$ cat src/rtl/power_rail_monitor.sv
// power_rail_monitor: supervises the 3.3 V / 2.5 V / 1.2 V rails against their enables,
// checking rise/fall windows, dropout, stuck-on and ordering, with a first-fault latch.
module power_rail_monitor #(
    parameter int T_RISE = 8,
    parameter int T_FALL = 8,
    parameter int CW     = 5
) (
    input  logic       clk,
    input  logic       reset_n,
    input  logic       en33,
    input  logic       en25,
    input  logic       en12,
    input  logic       pg33,
    input  logic       pg25,
    input  logic       pg12,
    input  logic       clear,
    output logic       pwr_ok,
    output logic       fault,
    output logic [2:0] fault_code,
    output logic [1:0] fault_rail
);

    typedef enum logic [2:0] {
        S_OFF     = 3'd0,
        S_RISING  = 3'd1,
        S_ON      = 3'd2,
        S_FALLING = 3'd3,
        S_FLT     = 3'd4
    } rail_state_e;

    localparam logic [2:0] FC_NONE  = 3'd0;
    localparam logic [2:0] FC_RISE  = 3'd1;
    localparam logic [2:0] FC_DROP  = 3'd2;
    localparam logic [2:0] FC_FALL  = 3'd3;
    localparam logic [2:0] FC_STUCK = 3'd4;
    localparam logic [2:0] FC_ORDER = 3'd5;

    localparam logic [CW-1:0] RISE_LAST = CW'(T_RISE - 1);
    localparam logic [CW-1:0] FALL_LAST = CW'(T_FALL - 1);
    localparam logic [CW-1:0] TIMER_ONE = {{(CW-1){1'b0}}, 1'b1};

    // Rail index 0 = 3.3 V, 1 = 2.5 V, 2 = 1.2 V; lower index wins simultaneous faults.
    function automatic logic [4:0] first_fault(input logic [2:0] c0,
                                               input logic [2:0] c1,
                                               input logic [2:0] c2);
        logic [4:0] sel;
        sel = {2'd0, FC_NONE};
        if (c0 != FC_NONE) begin
            sel = {2'd1, c0};
        end else if (c1 != FC_NONE) begin
            sel = {2'd2, c1};
        end else if (c2 != FC_NONE) begin
            sel = {2'd3, c2};
        end
        return sel;
    endfunction

    logic [2:0]  en_v;
    logic [2:0]  pg_meta_q;
    logic [2:0]  pg_sync_q;

    rail_state_e state_q [3];
    rail_state_e state_d [3];
    logic [CW-1:0] timer_q [3];
    logic [CW-1:0] timer_d [3];
    logic [2:0]  rail_code [3];
    logic [2:0]  order_ok;
    logic        any_fault;
    logic [4:0]  winner;

    logic        fault_q, fault_d;
    logic [2:0]  code_q, code_d;
    logic [1:0]  rail_q, rail_d;
    logic        pwr_ok_q, pwr_ok_d;

    assign en_v = {en12, en25, en33};

    always_ff @(posedge clk or negedge reset_n) begin
        if (!reset_n) begin
            pg_meta_q <= 3'b000;
            pg_sync_q <= 3'b000;
        end else begin
            pg_meta_q <= {pg12, pg25, pg33};
            pg_sync_q <= pg_meta_q;
        end
    end

    always_comb begin
        order_ok[0] = 1'b1;
        order_ok[1] = (state_q[0] == S_ON);
        order_ok[2] = (state_q[1] == S_ON);
        any_fault   = 1'b0;
        for (int r = 0; r < 3; r++) begin
            state_d[r]   = state_q[r];
            timer_d[r]   = timer_q[r];
            rail_code[r] = FC_NONE;
            case (state_q[r])
                S_OFF: begin
                    if (en_v[r]) begin
                        state_d[r] = S_RISING;
                        timer_d[r] = '0;
                    end else if (pg_sync_q[r]) begin
                        rail_code[r] = FC_STUCK;
                    end
                end
                S_RISING: begin
                    if (pg_sync_q[r]) begin
                        if (order_ok[r]) begin
                            state_d[r] = S_ON;
                        end else begin
                            rail_code[r] = FC_ORDER;
                        end
                    end else if (!en_v[r]) begin
                        state_d[r] = S_FALLING;
                        timer_d[r] = '0;
                    end else begin
                        timer_d[r] = timer_q[r] + TIMER_ONE;
                        if (timer_q[r] == RISE_LAST) begin
                            rail_code[r] = FC_RISE;
                        end
                    end
                end
                S_ON: begin
                    if (!en_v[r]) begin
                        state_d[r] = S_FALLING;
                        timer_d[r] = '0;
                    end else if (!pg_sync_q[r]) begin
                        rail_code[r] = FC_DROP;
                    end
                end
                S_FALLING: begin
                    if (!pg_sync_q[r]) begin
                        state_d[r] = S_OFF;
                    end else if (en_v[r]) begin
                        // Re-enable while still good: goes straight back to ON, subject to ordering.
                        if (order_ok[r]) begin
                            state_d[r] = S_ON;
                        end else begin
                            rail_code[r] = FC_ORDER;
                        end
                    end else begin
                        timer_d[r] = timer_q[r] + TIMER_ONE;
                        if (timer_q[r] == FALL_LAST) begin
                            rail_code[r] = FC_FALL;
                        end
                    end
                end
                S_FLT: begin
                    if (clear) begin
                        state_d[r] = S_OFF;
                        timer_d[r] = '0;
                    end
                end
                default: begin
                    state_d[r] = S_OFF;
                    timer_d[r] = '0;
                end
            endcase
            if (rail_code[r] != FC_NONE) begin
                any_fault = 1'b1;
            end
        end
        // A fault on any rail shuts every rail FSM down together.
        if (any_fault) begin
            for (int r = 0; r < 3; r++) begin
                state_d[r] = S_FLT;
                timer_d[r] = '0;
            end
        end
    end

    always_ff @(posedge clk or negedge reset_n) begin
        if (!reset_n) begin
            for (int r = 0; r < 3; r++) begin
                state_q[r] <= S_OFF;
                timer_q[r] <= '0;
            end
        end else begin
            for (int r = 0; r < 3; r++) begin
                state_q[r] <= state_d[r];
                timer_q[r] <= timer_d[r];
            end
        end
    end

    assign winner = first_fault(rail_code[0], rail_code[1], rail_code[2]);

    always_comb begin
        fault_d = fault_q;
        code_d  = code_q;
        rail_d  = rail_q;
        if (clear) begin
            fault_d = 1'b0;
            code_d  = FC_NONE;
            rail_d  = 2'd0;
        end
        // A new fault on the clearing edge still gets captured.
        if (any_fault && (!fault_q || clear)) begin
            fault_d = 1'b1;
            code_d  = winner[2:0];
            rail_d  = winner[4:3];
        end
        pwr_ok_d = (state_q[0] == S_ON) && (state_q[1] == S_ON) &&
                   (state_q[2] == S_ON) && !fault_q;
    end

    always_ff @(posedge clk or negedge reset_n) begin
        if (!reset_n) begin
            fault_q  <= 1'b0;
            code_q   <= FC_NONE;
            rail_q   <= 2'd0;
            pwr_ok_q <= 1'b0;
        end else begin
            fault_q  <= fault_d;
            code_q   <= code_d;
            rail_q   <= rail_d;
            pwr_ok_q <= pwr_ok_d;
        end
    end

    assign pwr_ok     = pwr_ok_q;
    assign fault      = fault_q;
    assign fault_code = code_q;
    assign fault_rail = rail_q;

endmodule

$ cat config.mk
export PLATFORM = asap7
export DESIGN_NAME = power_rail_monitor
export DESIGN_NICKNAME = d
export VERILOG_FILES = /design/src/rtl/power_rail_monitor.sv
export SDC_FILE = /design/constraint.sdc
export NUM_CORES = 1
export LEC_CHECK = 0
export ABC_AREA = 1
export BUFFER_PORTS_ARGS = -buffer_cell BUFx2_ASAP7_75t_R
export CORE_ASPECT_RATIO = 1.4
export CORE_MARGIN = 2
export CORE_UTILIZATION = 65
export CORNER = BC
export CTS_BUF_LIST = BUFx2_ASAP7_75t_R BUFx4_ASAP7_75t_R BUFx8_ASAP7_75t_R
export DETAILED_ROUTE_END_ITERATION = 10
export GPL_ROUTABILITY_DRIVEN = 0
export PLACE_DENSITY = 0.83
export SETUP_SLACK_MARGIN = 50.0
export SYNTH_ARGS = -nofsm -noshare
export SYNTH_HDL_FRONTEND = slang
export SYNTH_SLANG_ARGS = --single-unit
export TNS_END_PERCENT = 5
$ cat constraint.sdc
# times in ps, capacitances in fF
create_clock -name clk -period 430 [get_ports clk]
set_input_delay 107.5 -clock clk [delete_from_list [all_inputs] [get_ports clk]]
set_output_delay 107.5 -clock clk [all_outputs]
set_load 3 [all_outputs]
$ cat asap7_excerpts/config.mk
# Some lines of asap7/config.mk
# A value set with ?= is a default, which the design's own settings replace.
export DONT_USE_CELLS          = *x1p*_ASAP7* *xp*_ASAP7*
export DONT_USE_CELLS          += SDF* ICG*
export PLACE_DENSITY ?= 0.60
export MIN_ROUTING_LAYER       ?= M2
export MIN_CLK_ROUTING_LAYER   ?= M4
export MAX_ROUTING_LAYER       ?= M7
$ cat asap7_excerpts/tech.lef
# Some lines of asap7/lef/asap7_tech_1x_201209.lef
LAYER M2
  TYPE ROUTING ;
  DIRECTION HORIZONTAL ;
  WIDTH 0.018 ;
  PITCH 0.045 0.036 ;
END M2
LAYER M3
  TYPE ROUTING ;
  DIRECTION VERTICAL ;
  PITCH 0.036 ;
  WIDTH 0.018 ;
END M3
LAYER M4
  TYPE ROUTING ;
  DIRECTION HORIZONTAL ;
  PITCH 0.048 ;
  WIDTH 0.024 ;
END M4
LAYER M5
  TYPE ROUTING ;
  DIRECTION VERTICAL ;
  PITCH 0.048 ;
  WIDTH 0.024 ;
END M5
LAYER M6
  TYPE ROUTING ;
  DIRECTION HORIZONTAL ;
  PITCH 0.064 ;
  WIDTH 0.032 ;
END M6
LAYER M7
  TYPE ROUTING ;
  DIRECTION VERTICAL ;
  PITCH 0.064 ;
  WIDTH 0.032 ;
  TYPE ROUTING ;
  DIRECTION VERTICAL ;
END M7
# Some lines of asap7/lef/asap7sc7p5t_28_R_1x_220121a.lef
SITE asap7sc7p5t
  CLASS CORE ;
  SIZE 0.054 BY 0.270 ;
END asap7sc7p5t
$ cat asap7_excerpts/setRC.tcl
# Some lines of asap7/setRC.tcl
# Resistance in kohm and capacitance in fF, per um of wire. Final timing uses extracted values instead.
set_layer_rc -layer M2 -resistance 4.62311E-02 -capacitance 1.84542E-01
set_layer_rc -layer M3 -resistance 3.63251E-02 -capacitance 1.53955E-01
set_layer_rc -layer M4 -resistance 2.03083E-02 -capacitance 1.89434E-01
set_layer_rc -layer M5 -resistance 1.93005E-02 -capacitance 1.71593E-01
set_layer_rc -layer M6 -resistance 1.18619E-02 -capacitance 1.76146E-01
set_layer_rc -layer M7 -resistance 1.25311E-02 -capacitance 1.47030E-01
set_wire_rc -signal -resistance 3.23151E-02 -capacitance 1.73323E-01
set_wire_rc -clock -resistance 5.13971E-02 -capacitance 1.44549E-01
$ cat asap7_excerpts/cells.lib
/* Excerpt of the cell library that the flow read, with its values unchanged. It holds, for a
   selection of cell families, the type with the most total area after synthesis. It also covers
   part of the worst setup path after layout. Delay tables are given for some arcs of that path, cut
   to the rows and columns near its slews and loads. All files have the units and conditions of the
   first. Other cells, attributes and tables are omitted. */
/* asap7/lib/NLDM/asap7sc7p5t_AO_RVT_FF_nldm_211120.lib.gz */
library (asap7sc7p5t_AO_RVT_FF_nldm_211120) {
  delay_model : table_lookup;
  capacitive_load_unit (1,ff);
  leakage_power_unit : "1pW";
  time_unit : "1ps";
  voltage_unit : "1V";
  nom_temperature : 0;
  nom_voltage : 0.77;
  operating_conditions (PVT_0P77V_0C) {
    process : 1;
    temperature : 0;
    voltage : 0.77;
  }
  lu_table_template (delay_template_7x7_x1) {
    variable_1 : input_net_transition;
    variable_2 : total_output_net_capacitance;
  }
  cell (AOI21x1_ASAP7_75t_R) {
    area : 0.11664;
    pin (Y) {
      direction : output;
      function : "(!A1 * !B) + (!A2 * !B)";
      timing () {
        related_pin : "A2";
        timing_sense : negative_unate;
        timing_type : combinational;
        cell_fall (delay_template_7x7_x1) {
          index_1 ("10, 20");
          index_2 ("1.44, 2.88");
          values ( \
            "8.51255, 11.4528", \
            "10.0469, 13.3079" \
          );
        }
      }
    }
    pin (A1) {
      direction : input;
      capacitance : 1.23979;
    }
    pin (A2) {
      direction : input;
      capacitance : 1.08977;
    }
    pin (B) {
      direction : input;
      capacitance : 1.24162;
    }
  }
}
/* asap7/lib/NLDM/asap7sc7p5t_INVBUF_RVT_FF_nldm_220122.lib.gz */
library (asap7sc7p5t_INVBUF_RVT_FF_nldm_211120) {
  lu_table_template (delay_template_7x7_x1) {
    variable_1 : input_net_transition;
    variable_2 : total_output_net_capacitance;
  }
  cell (BUFx2_ASAP7_75t_R) {
    area : 0.0729;
    pin (Y) {
      direction : output;
      function : "A";
      timing () {
        related_pin : "A";
        timing_sense : positive_unate;
        timing_type : combinational;
        cell_fall (delay_template_7x7_x1) {
          index_1 ("5, 10");
          index_2 ("2.88, 5.76");
          values ( \
            "15.6055, 19.421", \
            "17.2451, 21.0313" \
          );
        }
      }
    }
    pin (A) {
      direction : input;
      capacitance : 0.577042;
    }
  }
  cell (INVx1_ASAP7_75t_R) {
    area : 0.04374;
    leakage_power () {
      value : 32.6162;
    }
    pin (Y) {
      direction : output;
      function : "!A";
      timing () {
        related_pin : "A";
        timing_sense : negative_unate;
        timing_type : combinational;
        cell_rise (delay_template_7x7_x1) {
          index_1 ("5, 10, 20, 40");
          index_2 ("1.44, 2.88, 5.76, 11.52");
          values ( \
            "7.10554, 10.9386, 18.4988, 33.611", \
            "8.77241, 12.5882, 20.1878, 35.2695", \
            "11.5546, 16.0743, 23.6779, 38.7117", \
            "15.3862, 21.4407, 30.6086, 45.8807" \
          );
        }
      }
    }
    pin (A) {
      direction : input;
      capacitance : 0.683716;
    }
  }
  cell (INVx2_ASAP7_75t_R) {
    area : 0.05832;
    pin (Y) {
      direction : output;
      function : "!A";
      timing () {
        related_pin : "A";
        timing_sense : negative_unate;
        timing_type : combinational;
        cell_rise (delay_template_7x7_x1) {
          index_1 ("10, 20, 40, 80, 160");
          index_2 ("1.44, 2.88, 5.76, 11.52");
          values ( \
            "6.27745, 8.52927, 12.3304, 19.9639", \
            "8.25895, 11.2629, 15.8389, 23.4689", \
            "10.978, 14.9511, 21.1601, 30.3434", \
            "14.7425, 20.1642, 28.4331, 40.8575", \
            "20.3441, 27.3995, 38.5863, 55.3843" \
          );
        }
      }
    }
    pin (A) {
      direction : input;
      capacitance : 1.32045;
    }
  }
}
/* asap7/lib/NLDM/asap7sc7p5t_OA_RVT_FF_nldm_211120.lib.gz */
library (asap7sc7p5t_OA_RVT_FF_nldm_211120) {
  cell (OAI21x1_ASAP7_75t_R) {
    area : 0.11664;
    leakage_power () {
      value : 91.5746;
    }
    pin (Y) {
      direction : output;
      function : "(!A1 * !A2) + (!B)";
    }
    pin (A1) {
      direction : input;
      capacitance : 1.23921;
    }
    pin (A2) {
      direction : input;
      capacitance : 1.07892;
    }
    pin (B) {
      direction : input;
      capacitance : 1.37889;
    }
  }
}
/* asap7/lib/NLDM/asap7sc7p5t_SIMPLE_RVT_FF_nldm_211120.lib.gz */
library (asap7sc7p5t_SIMPLE_RVT_FF_nldm_250407) {
  lu_table_template (delay_template_7x7) {
    variable_1 : input_net_transition;
    variable_2 : total_output_net_capacitance;
  }
  cell (NAND2x1_ASAP7_75t_R) {
    area : 0.08748;
    cell_leakage_power : 73.0228;
    leakage_power () {
      value : 73.0228;
    }
    pin (Y) {
      direction : output;
      function : "(!A) + (!B)";
    }
    pin (A) {
      direction : input;
      capacitance : 1.07898;
    }
    pin (B) {
      direction : input;
      capacitance : 1.08055;
    }
  }
  cell (NAND2x2_ASAP7_75t_R) {
    area : 0.1458;
    pin (Y) {
      direction : output;
      function : "(!A) + (!B)";
      timing () {
        related_pin : "B";
        timing_sense : negative_unate;
        timing_type : combinational;
        cell_rise (delay_template_7x7) {
          index_1 ("10, 20");
          index_2 ("1.44, 2.88");
          values ( \
            "7.92297, 10.0419", \
            "10.1703, 12.9648" \
          );
        }
      }
    }
    pin (A) {
      direction : input;
      capacitance : 2.09909;
    }
    pin (B) {
      direction : input;
      capacitance : 2.22176;
    }
  }
  cell (NOR2x1_ASAP7_75t_R) {
    area : 0.08748;
    cell_leakage_power : 45.8729;
    leakage_power () {
      value : 45.8729;
    }
    pin (Y) {
      direction : output;
      function : "(!A * !B)";
    }
    pin (A) {
      direction : input;
      capacitance : 1.08944;
    }
    pin (B) {
      direction : input;
      capacitance : 1.10419;
    }
  }
  cell (NOR2x2_ASAP7_75t_R) {
    area : 0.1458;
    pin (Y) {
      direction : output;
      function : "(!A * !B)";
      timing () {
        related_pin : "B";
        timing_sense : negative_unate;
        timing_type : combinational;
        cell_fall (delay_template_7x7) {
          index_1 ("10, 20, 40");
          index_2 ("5.76, 11.52, 23.04, 46.08");
          values ( \
            "12.7118, 19.545, 33.0224, 59.8424", \
            "15.7468, 22.679, 36.2024, 63.0602", \
            "20.1329, 28.7236, 42.6161, 69.531" \
          );
        }
      }
    }
    pin (A) {
      direction : input;
      capacitance : 2.10831;
    }
    pin (B) {
      direction : input;
      capacitance : 2.22658;
    }
  }
}
/* asap7/lib/NLDM/asap7sc7p5t_SEQ_RVT_FF_nldm_220123.lib */
library (asap7sc7p5t_SEQ_RVT_FF_nldm_220123) {
  cell (DFFASRHQNx1_ASAP7_75t_R) {
    area : 0.37908;
    leakage_power () {
      value : 190.671;
    }
    pin (QN) {
      direction : output;
      function : "IQN";
    }
    pin (CLK) {
      direction : input;
      capacitance : 0.503152;
    }
    pin (D) {
      direction : input;
      capacitance : 0.623429;
    }
    pin (RESETN) {
      direction : input;
      capacitance : 0.802909;
    }
    pin (SETN) {
      direction : input;
      capacitance : 1.16446;
    }
    ff (IQN,IQNN) {
      clear : "!SETN";
      clocked_on : "CLK";
      next_state : "!D";
      preset : "!RESETN";
    }
  }
}
======== Word-level counts from Yosys, hierarchy flattened ========
Index checks and enable logic that the tools add are counted.
cells by class
  add/sub/neg operators ................... 3
  eq/ne operators ......................... 36
  multiplexer cells ....................... 91
  reduce and logical (&&, ||, !) cells .... 19
operator list
  cell                                                                   number
  5-bit two-way mux                                                      22
  3-bit two-way mux                                                      33
  5-bit one-hot mux with 5 select lines                                  3
  3-bit != test, second input constant                                   16
  3-bit one-hot mux with 5 select lines                                  3
  3-bit one-hot mux with 4 select lines                                  3
  2-bit two-way mux                                                      13
  3-bit by 2-bit equality test with 1-bit output, second input constant  6
  6-bit AND reduction                                                    3
  5-bit by 1-bit adder with 5-bit output, second input constant          3
  5-bit by 3-bit equality test with 1-bit output, second input constant  3
  15-bit two-way mux                                                     1
  1-bit two-way mux                                                      12
  4-bit != test, second input constant                                   3
  3-bit by 1-bit equality test with 1-bit output, second input constant  3
  3-bit equality test, second input constant                             3
  3-bit zero test                                                        3
  9-bit two-way mux                                                      1
  3-bit AND reduction                                                    3
  3-bit nonzero test                                                     3
  3-bit by 2-bit != test with 1-bit output, second input constant        2
  1-bit logical AND                                                      4
  2-bit nonzero test                                                     1
  1-bit zero test                                                        1
  1-bit logical OR                                                       1
word-level totals
  flip-flop bits (word level) ............. 37
  input bits .............................. 9
  word-level logic and storage cells ...... 161

======== Logic depth before layout (Yosys ltp) ========
  word-level depth ........................ 11
  depth in mapped cells ................... 13
  depth with buffers taken out ............ 12

======== Least setup slack after synthesis ========
OpenSTA, ideal clock, no wires.
  kind .................................... input to register
  start ................................... input en33
  end ..................................... register timer_q[2] (netlist name)
  arrival time ............................ 263.9 ps
  required time ........................... 415.2 ps
  setup slack ............................. 151.3 ps
  cell stages on the path ................. 10
  buffers on the path ..................... 1
  cell sequence ........................... INVx1 > NAND3x1 > INVx2 > AOI21x1 > NAND2x2 > NOR2x2 > NAND2x2 > NOR2x2 > BUFx12f > AND3x2
between the ends
  word-level cells in the longest chain between the ends .. 9
  elaborated cells on any way between the ends .. 19
  classes of those cells .................. eq/ne (6); mux (11); reduce/logical (2)
RTL lines
  item                                                    RTL line  text
  from (decl)                                             10        input logic en33,
  2-bit two-way mux or 1-bit two-way mux (tied branches)  134, 113
  2-bit two-way mux or 1-bit two-way mux (tied branches)  132, 107
  3-bit one-hot mux with 4 select lines *                 97        case (state_q[r])
  3-bit nonzero test *                                    159       if (rail_code[r] != FC_NONE) begin
  1-bit two-way mux * (3 in a row)                        159
  3-bit != test (no line)                                 --
  6-bit AND reduction (no line)                           --
  to (signal, indexed assignment)                         181       timer_q[r] <= timer_d[r];
  to (decl)                                               64        logic [CW-1:0] timer_q [3];
Every way passes the cells marked *; elsewhere a longest branch is shown, timed or not.
A chain may end at the register's enable or synchronous reset.

======== Final worst setup path ========
  start ................................... input en33
  end ..................................... register state_q[8] (netlist name)
between the ends
  word-level cells in the longest chain between the ends .. 9
  elaborated cells on any way between the ends .. 19
  classes of those cells .................. eq/ne (3); mux (14); reduce/logical (2)
RTL lines
  item                                                      RTL line  text
  2-bit two-way mux or 1-bit two-way mux (tied branches)    134, 113
  2-bit two-way mux or 1-bit two-way mux (tied branches)    132, 107
  3-bit one-hot mux with 4 select lines                     97
  3-bit nonzero test                                        159
  1-bit two-way mux (3 in a row)                            159
  4-bit != test (no line) or 3-bit != test (tied branches)  --
  3-bit AND reduction (no line)                             --
  to (signal, indexed assignment)                           180       state_q[r] <= state_d[r];
  to (decl)                                                 62        rail_state_e state_q [3];
Parallel ways exist; a longest one is shown, timed or not.

======== Cells and area after synthesis, for the excerpt's cell types ========
instances and area
  cell              number  area (um^2)
  DFFASRHQNx1       37      14.026
  NAND2x1           41      3.587
  NOR2x1            29      2.537
  INVx1             49      2.143
  OAI21x1           18      2.100
  AOI21x1           15      1.750
  NAND2x2           12      1.750
  NOR2x2            7       1.021
  INVx2             11      0.642
  BUFx2             1       0.073
  other types (27)  109     12.801
  all cells         329     42.428

======== Cell delays on the worst setup path of the routed design ========
Loads are pin plus wire capacitance. Wire resistance can move a delay away from a plain table lookup.
launch
  kind .................................... input to register
  input arrival ........................... 107.5 ps
arc by arc
  cell     pins     edges         wire delay to the input (ps)  input slew (ps)  load capacitance (fF)  cell delay (ps)  arrival at the output (ps)
  BUFx2    A -> Y   fall -> fall  0.0                           0.2              3.27                   14.4             122.0
  INVx1    A -> Y   fall -> rise  0.2                           11.7             5.00                   18.6             140.8
  NAND3x1  B -> Y   rise -> fall  0.3                           33.1             5.30                   20.7             161.8
  INVx2    A -> Y   fall -> rise  0.7                           31.8             1.88                   10.9             173.4
  AOI21x1  A2 -> Y  rise -> fall  0.2                           13.3             2.27                   10.7             184.3
  NAND2x2  B -> Y   fall -> rise  0.2                           19.2             2.37                   11.7             196.1
  NOR2x2   B -> Y   rise -> fall  0.2                           13.2             7.95                   16.0             212.3
  NAND2x2  A -> Y   fall -> rise  0.6                           27.5             5.65                   20.7             233.6
  NOR2x2   B -> Y   rise -> fall  0.4                           25.7             28.23                  42.3             276.3
  INVx2    A -> Y   fall -> rise  1.8                           81.1             7.10                   31.3             309.4
  AO21x1   B -> Y   rise -> rise  0.4                           40.4             0.73                   16.9             326.7
end of the path
  arrival time ............................ 326.7 ps
  required time ........................... 457.3 ps
  setup slack ............................. 130.5 ps

==> metrics.cfg <==
[cells_and_area]
final_cell_mix = 49 x INVx1, 41 x NAND2x1, 37 x DFFASRHQNx1, 37 x TIEHIx1, 29 x NOR2x1
antennaDiodeCount = 0
final_cells = 449
fin_nets = 389
drive_gt1_share_pct = 24.41
fin_area_um2 = 46.67
layout_commonest_cell = INVx1
syn_to_final_growth_pct = 10.00

[placement]
dp_cells = 441
post-place-ws_ps = 89.63
port_buffers = 15
dp_hpwl_um = 535.1
dpl_cell_area_um2 = 46.04

[timing]
slew_headroom_pct = 62.07
fin_setup_tns_ps = 0
rsz0062_at_grt = false
fmax_mhz = 3339
slew_viol_final = 0
skew_ps = 4.212
finalSetupViolCount = 0
min_period_ps = 299.5
worst_pin_slew_ps = 121.4
hold_viol_final = 0
min_period_over_period_pct = 69.64
fin_ws_ps = 130.5

[clock_tree]
cts_resized = 0
cts_made_buffers = 5
cts.sinks = 37
clk_pin_slew_ps = 28
cts_tree = built
cts-htree-levels = 2
clock_latency_ps = 41
postCtsHoldBufs = 0
ctsLongestPathBuffers = 2
cts.root.buffer_cell = BUFx2
postCtsSetupRepairBufs = 0

[setup_path]
critPathCapture = state_q[8]
path_cells = BUFx2 > INVx1 > NAND3x1 > INVx2 > AOI21x1 > NAND2x2 > NOR2x2 > NAND2x2 > NOR2x2 > INVx2 > AO21x1
worstSetupEndpointType = flop
slowest_stage = NOR2x2
critPathMaxStageDelay_ps = 42
reg2reg_slack_ps = 132
cp_data_arrival_time_ps = 327
required_ps = 457
worst-path-stages = 11
reg2reg_depth = 10
cp-startpoint = en33
reg2reg_to = state_q[8]
rr_startpoint = state_q[3]
setup.worst_path.start_class = input pin
critical_path_class = in -> reg
critPathBufInv = 4
worst-path-max-fanout = 23
critPathTopFamily = simple AND/OR/NAND/NOR gates

[power]
p_per_area_nw_per_um2 = 11310
p_leak_nw = 24.02
ir_drop_v = 0.002866
finalPower_mw = 0.5277

[outcome]
status = finished clean

[drt]
ant_nets = 0
first_iter_violations = 75
viasPerCell = 6.022
avgRoutedWirePerCell_um = 1.457
dr.pass1.iters = 4
wl_um = 654
num_vias = 2704
route.detailed.drc = 0

[yosys]
synth-seq-cells = 37
yosys_warnings = 1
yosysTopAreaCell = DFFASRHQNx1
syn_area_per_cell_um2 = 0.1290
seq_area_frac_synth_pct = 33.06
netlist_area_um2 = 42.43
yosysTopAreaCellShare_pct = 33.06
synthTopCellsByArea = DFFASRHQNx1 33%, NAND2x1 8.5%, NOR2x1 6.0%, INVx1 5.1%, OAI21x1 4.9%
synthCells = 329
synth.distinct_cells = 37
synth_flop_cell = DFFASRHQNx1
async_reset_ff_share_pct = 100.0

[die]
die_h_um = 13.56
fp-row-count = 34
pin_count = 16
start_util_pct = 68.47
core_um2 = 61.97
dieArea_um2 = 146.8
dieWidth_um = 10.83

[global_route]
grt_overflow = 0
grt_max_degree = 38
grt_pass1_vias = 2631
grt_pass1_wl_um = 1148
grtUsageTotal_pct = 5.956

[job]
max_cap_violations = 0

[hold_path]
hold_class = reg -> reg

layout make-up:
class / count / area, um2
clock inverters: 3 / 0.2624
tie cells: 37 / 1.618
repair buffers: 15 / 1.094
multi-input cells: 221 / 24.29
flip-flops and latches: 37 / 14.03
well taps: 68 / 1.983
clock buffers: 5 / 0.3645
fillers: 344 / 15.29
inverters: 63 / 3.033
registers in the layout, indices dropped and copies added (netlist names):
register / count
fault_code: 3
timer_q: 15
state_q: 9
pg_meta_q: 3
fault_rail: 2
pg_sync_q: 3
pwr_ok: 1
fault: 1
power by group:
part / switching (mW) / internal (mW)
logic: 0.192 / 0.102
registers: 0.0400 / 0.123
clock network: 0.0499 / 0.0208
total: 0.282 / 0.246
kinds of logic (layout without fill, tap and decap cells):
kind of cell | Yosys count | in the layout | synth area share, %
compound gates | 68 | 68 | 17.35
xor+xnor | 7 | 7 | 2.646
buf+inv | 70 | 86 | 9.588
flops | 37 | 37 | 33.06
other cells | 1 | 37 | 0.1031
simple gates | 146 | 146 | 37.25
metal layers:
metal,routed length (um),vias up,track usage [%]
M7,0,-,0
M6,0,0,0
M5,13,0,1.541
M4,41,14,1.616
M3,364,99,13.31
M2,235,1487,12.16
M1,-,1104,-
cells in the mapped netlist (2+ instances only):
library cell	n
NOR2x2	7
AO221x1	2
XOR2x2	7
OA21x2	7
INVx4	2
NOR2x1	29
DFFASRHQNx1	37
INVx1	49
AOI21x1	15
AND3x1	10
OAI21x1	18
NAND2x2	12
OR4x1	5
INVx2	11
AO21x1	22
BUFx6f	4
AND3x2	2
NAND3x1	13
NAND2x1	41
NOR3x1	3
NOR3x2	2
AND2x2	16
stage by stage:
stage | hold WS, ps | util (%)
final | 31.81 | 75.32
after global routing | 33.02 | 75.32
after CTS | 31.97 | 75.32
after detailed placement | 31.39 | 74.31
after global placement | 30.89 | 74.31
after floorplan | 30.83 | -
how the worst min path moves through the flow:
stage | cells after the start | from | slack, ps | endpoint
2_1_floorplan | 1 | pg_meta_q[0] | 31 | pg_sync_q[0]
3_3_place_gp | 1 | pg_meta_q[1] | 31 | pg_sync_q[1]
3_5_place_dp | 1 | pg_meta_q[2] | 31 | pg_sync_q[2]
4_1_cts | 1 | pg_meta_q[2] | 32 | pg_sync_q[2]
5_1_grt | 1 | pg_meta_q[2] | 33 | pg_sync_q[2]
6_report | 1 | pg_meta_q[1] | 32 | pg_sync_q[1]
worst reg2reg max path, stage by stage (launching register included):
cell         delay (ps)
DFFASRHQNx1          67
AND2x4               27
AO21x1               33
NOR2x2               21
NOR2x2               13
NAND2x2              14
INVx2                 8
NAND2x2              11
NOR2x2               41
INVx2                33
AO21x1               17
Power figures use the tool's default switching activity.
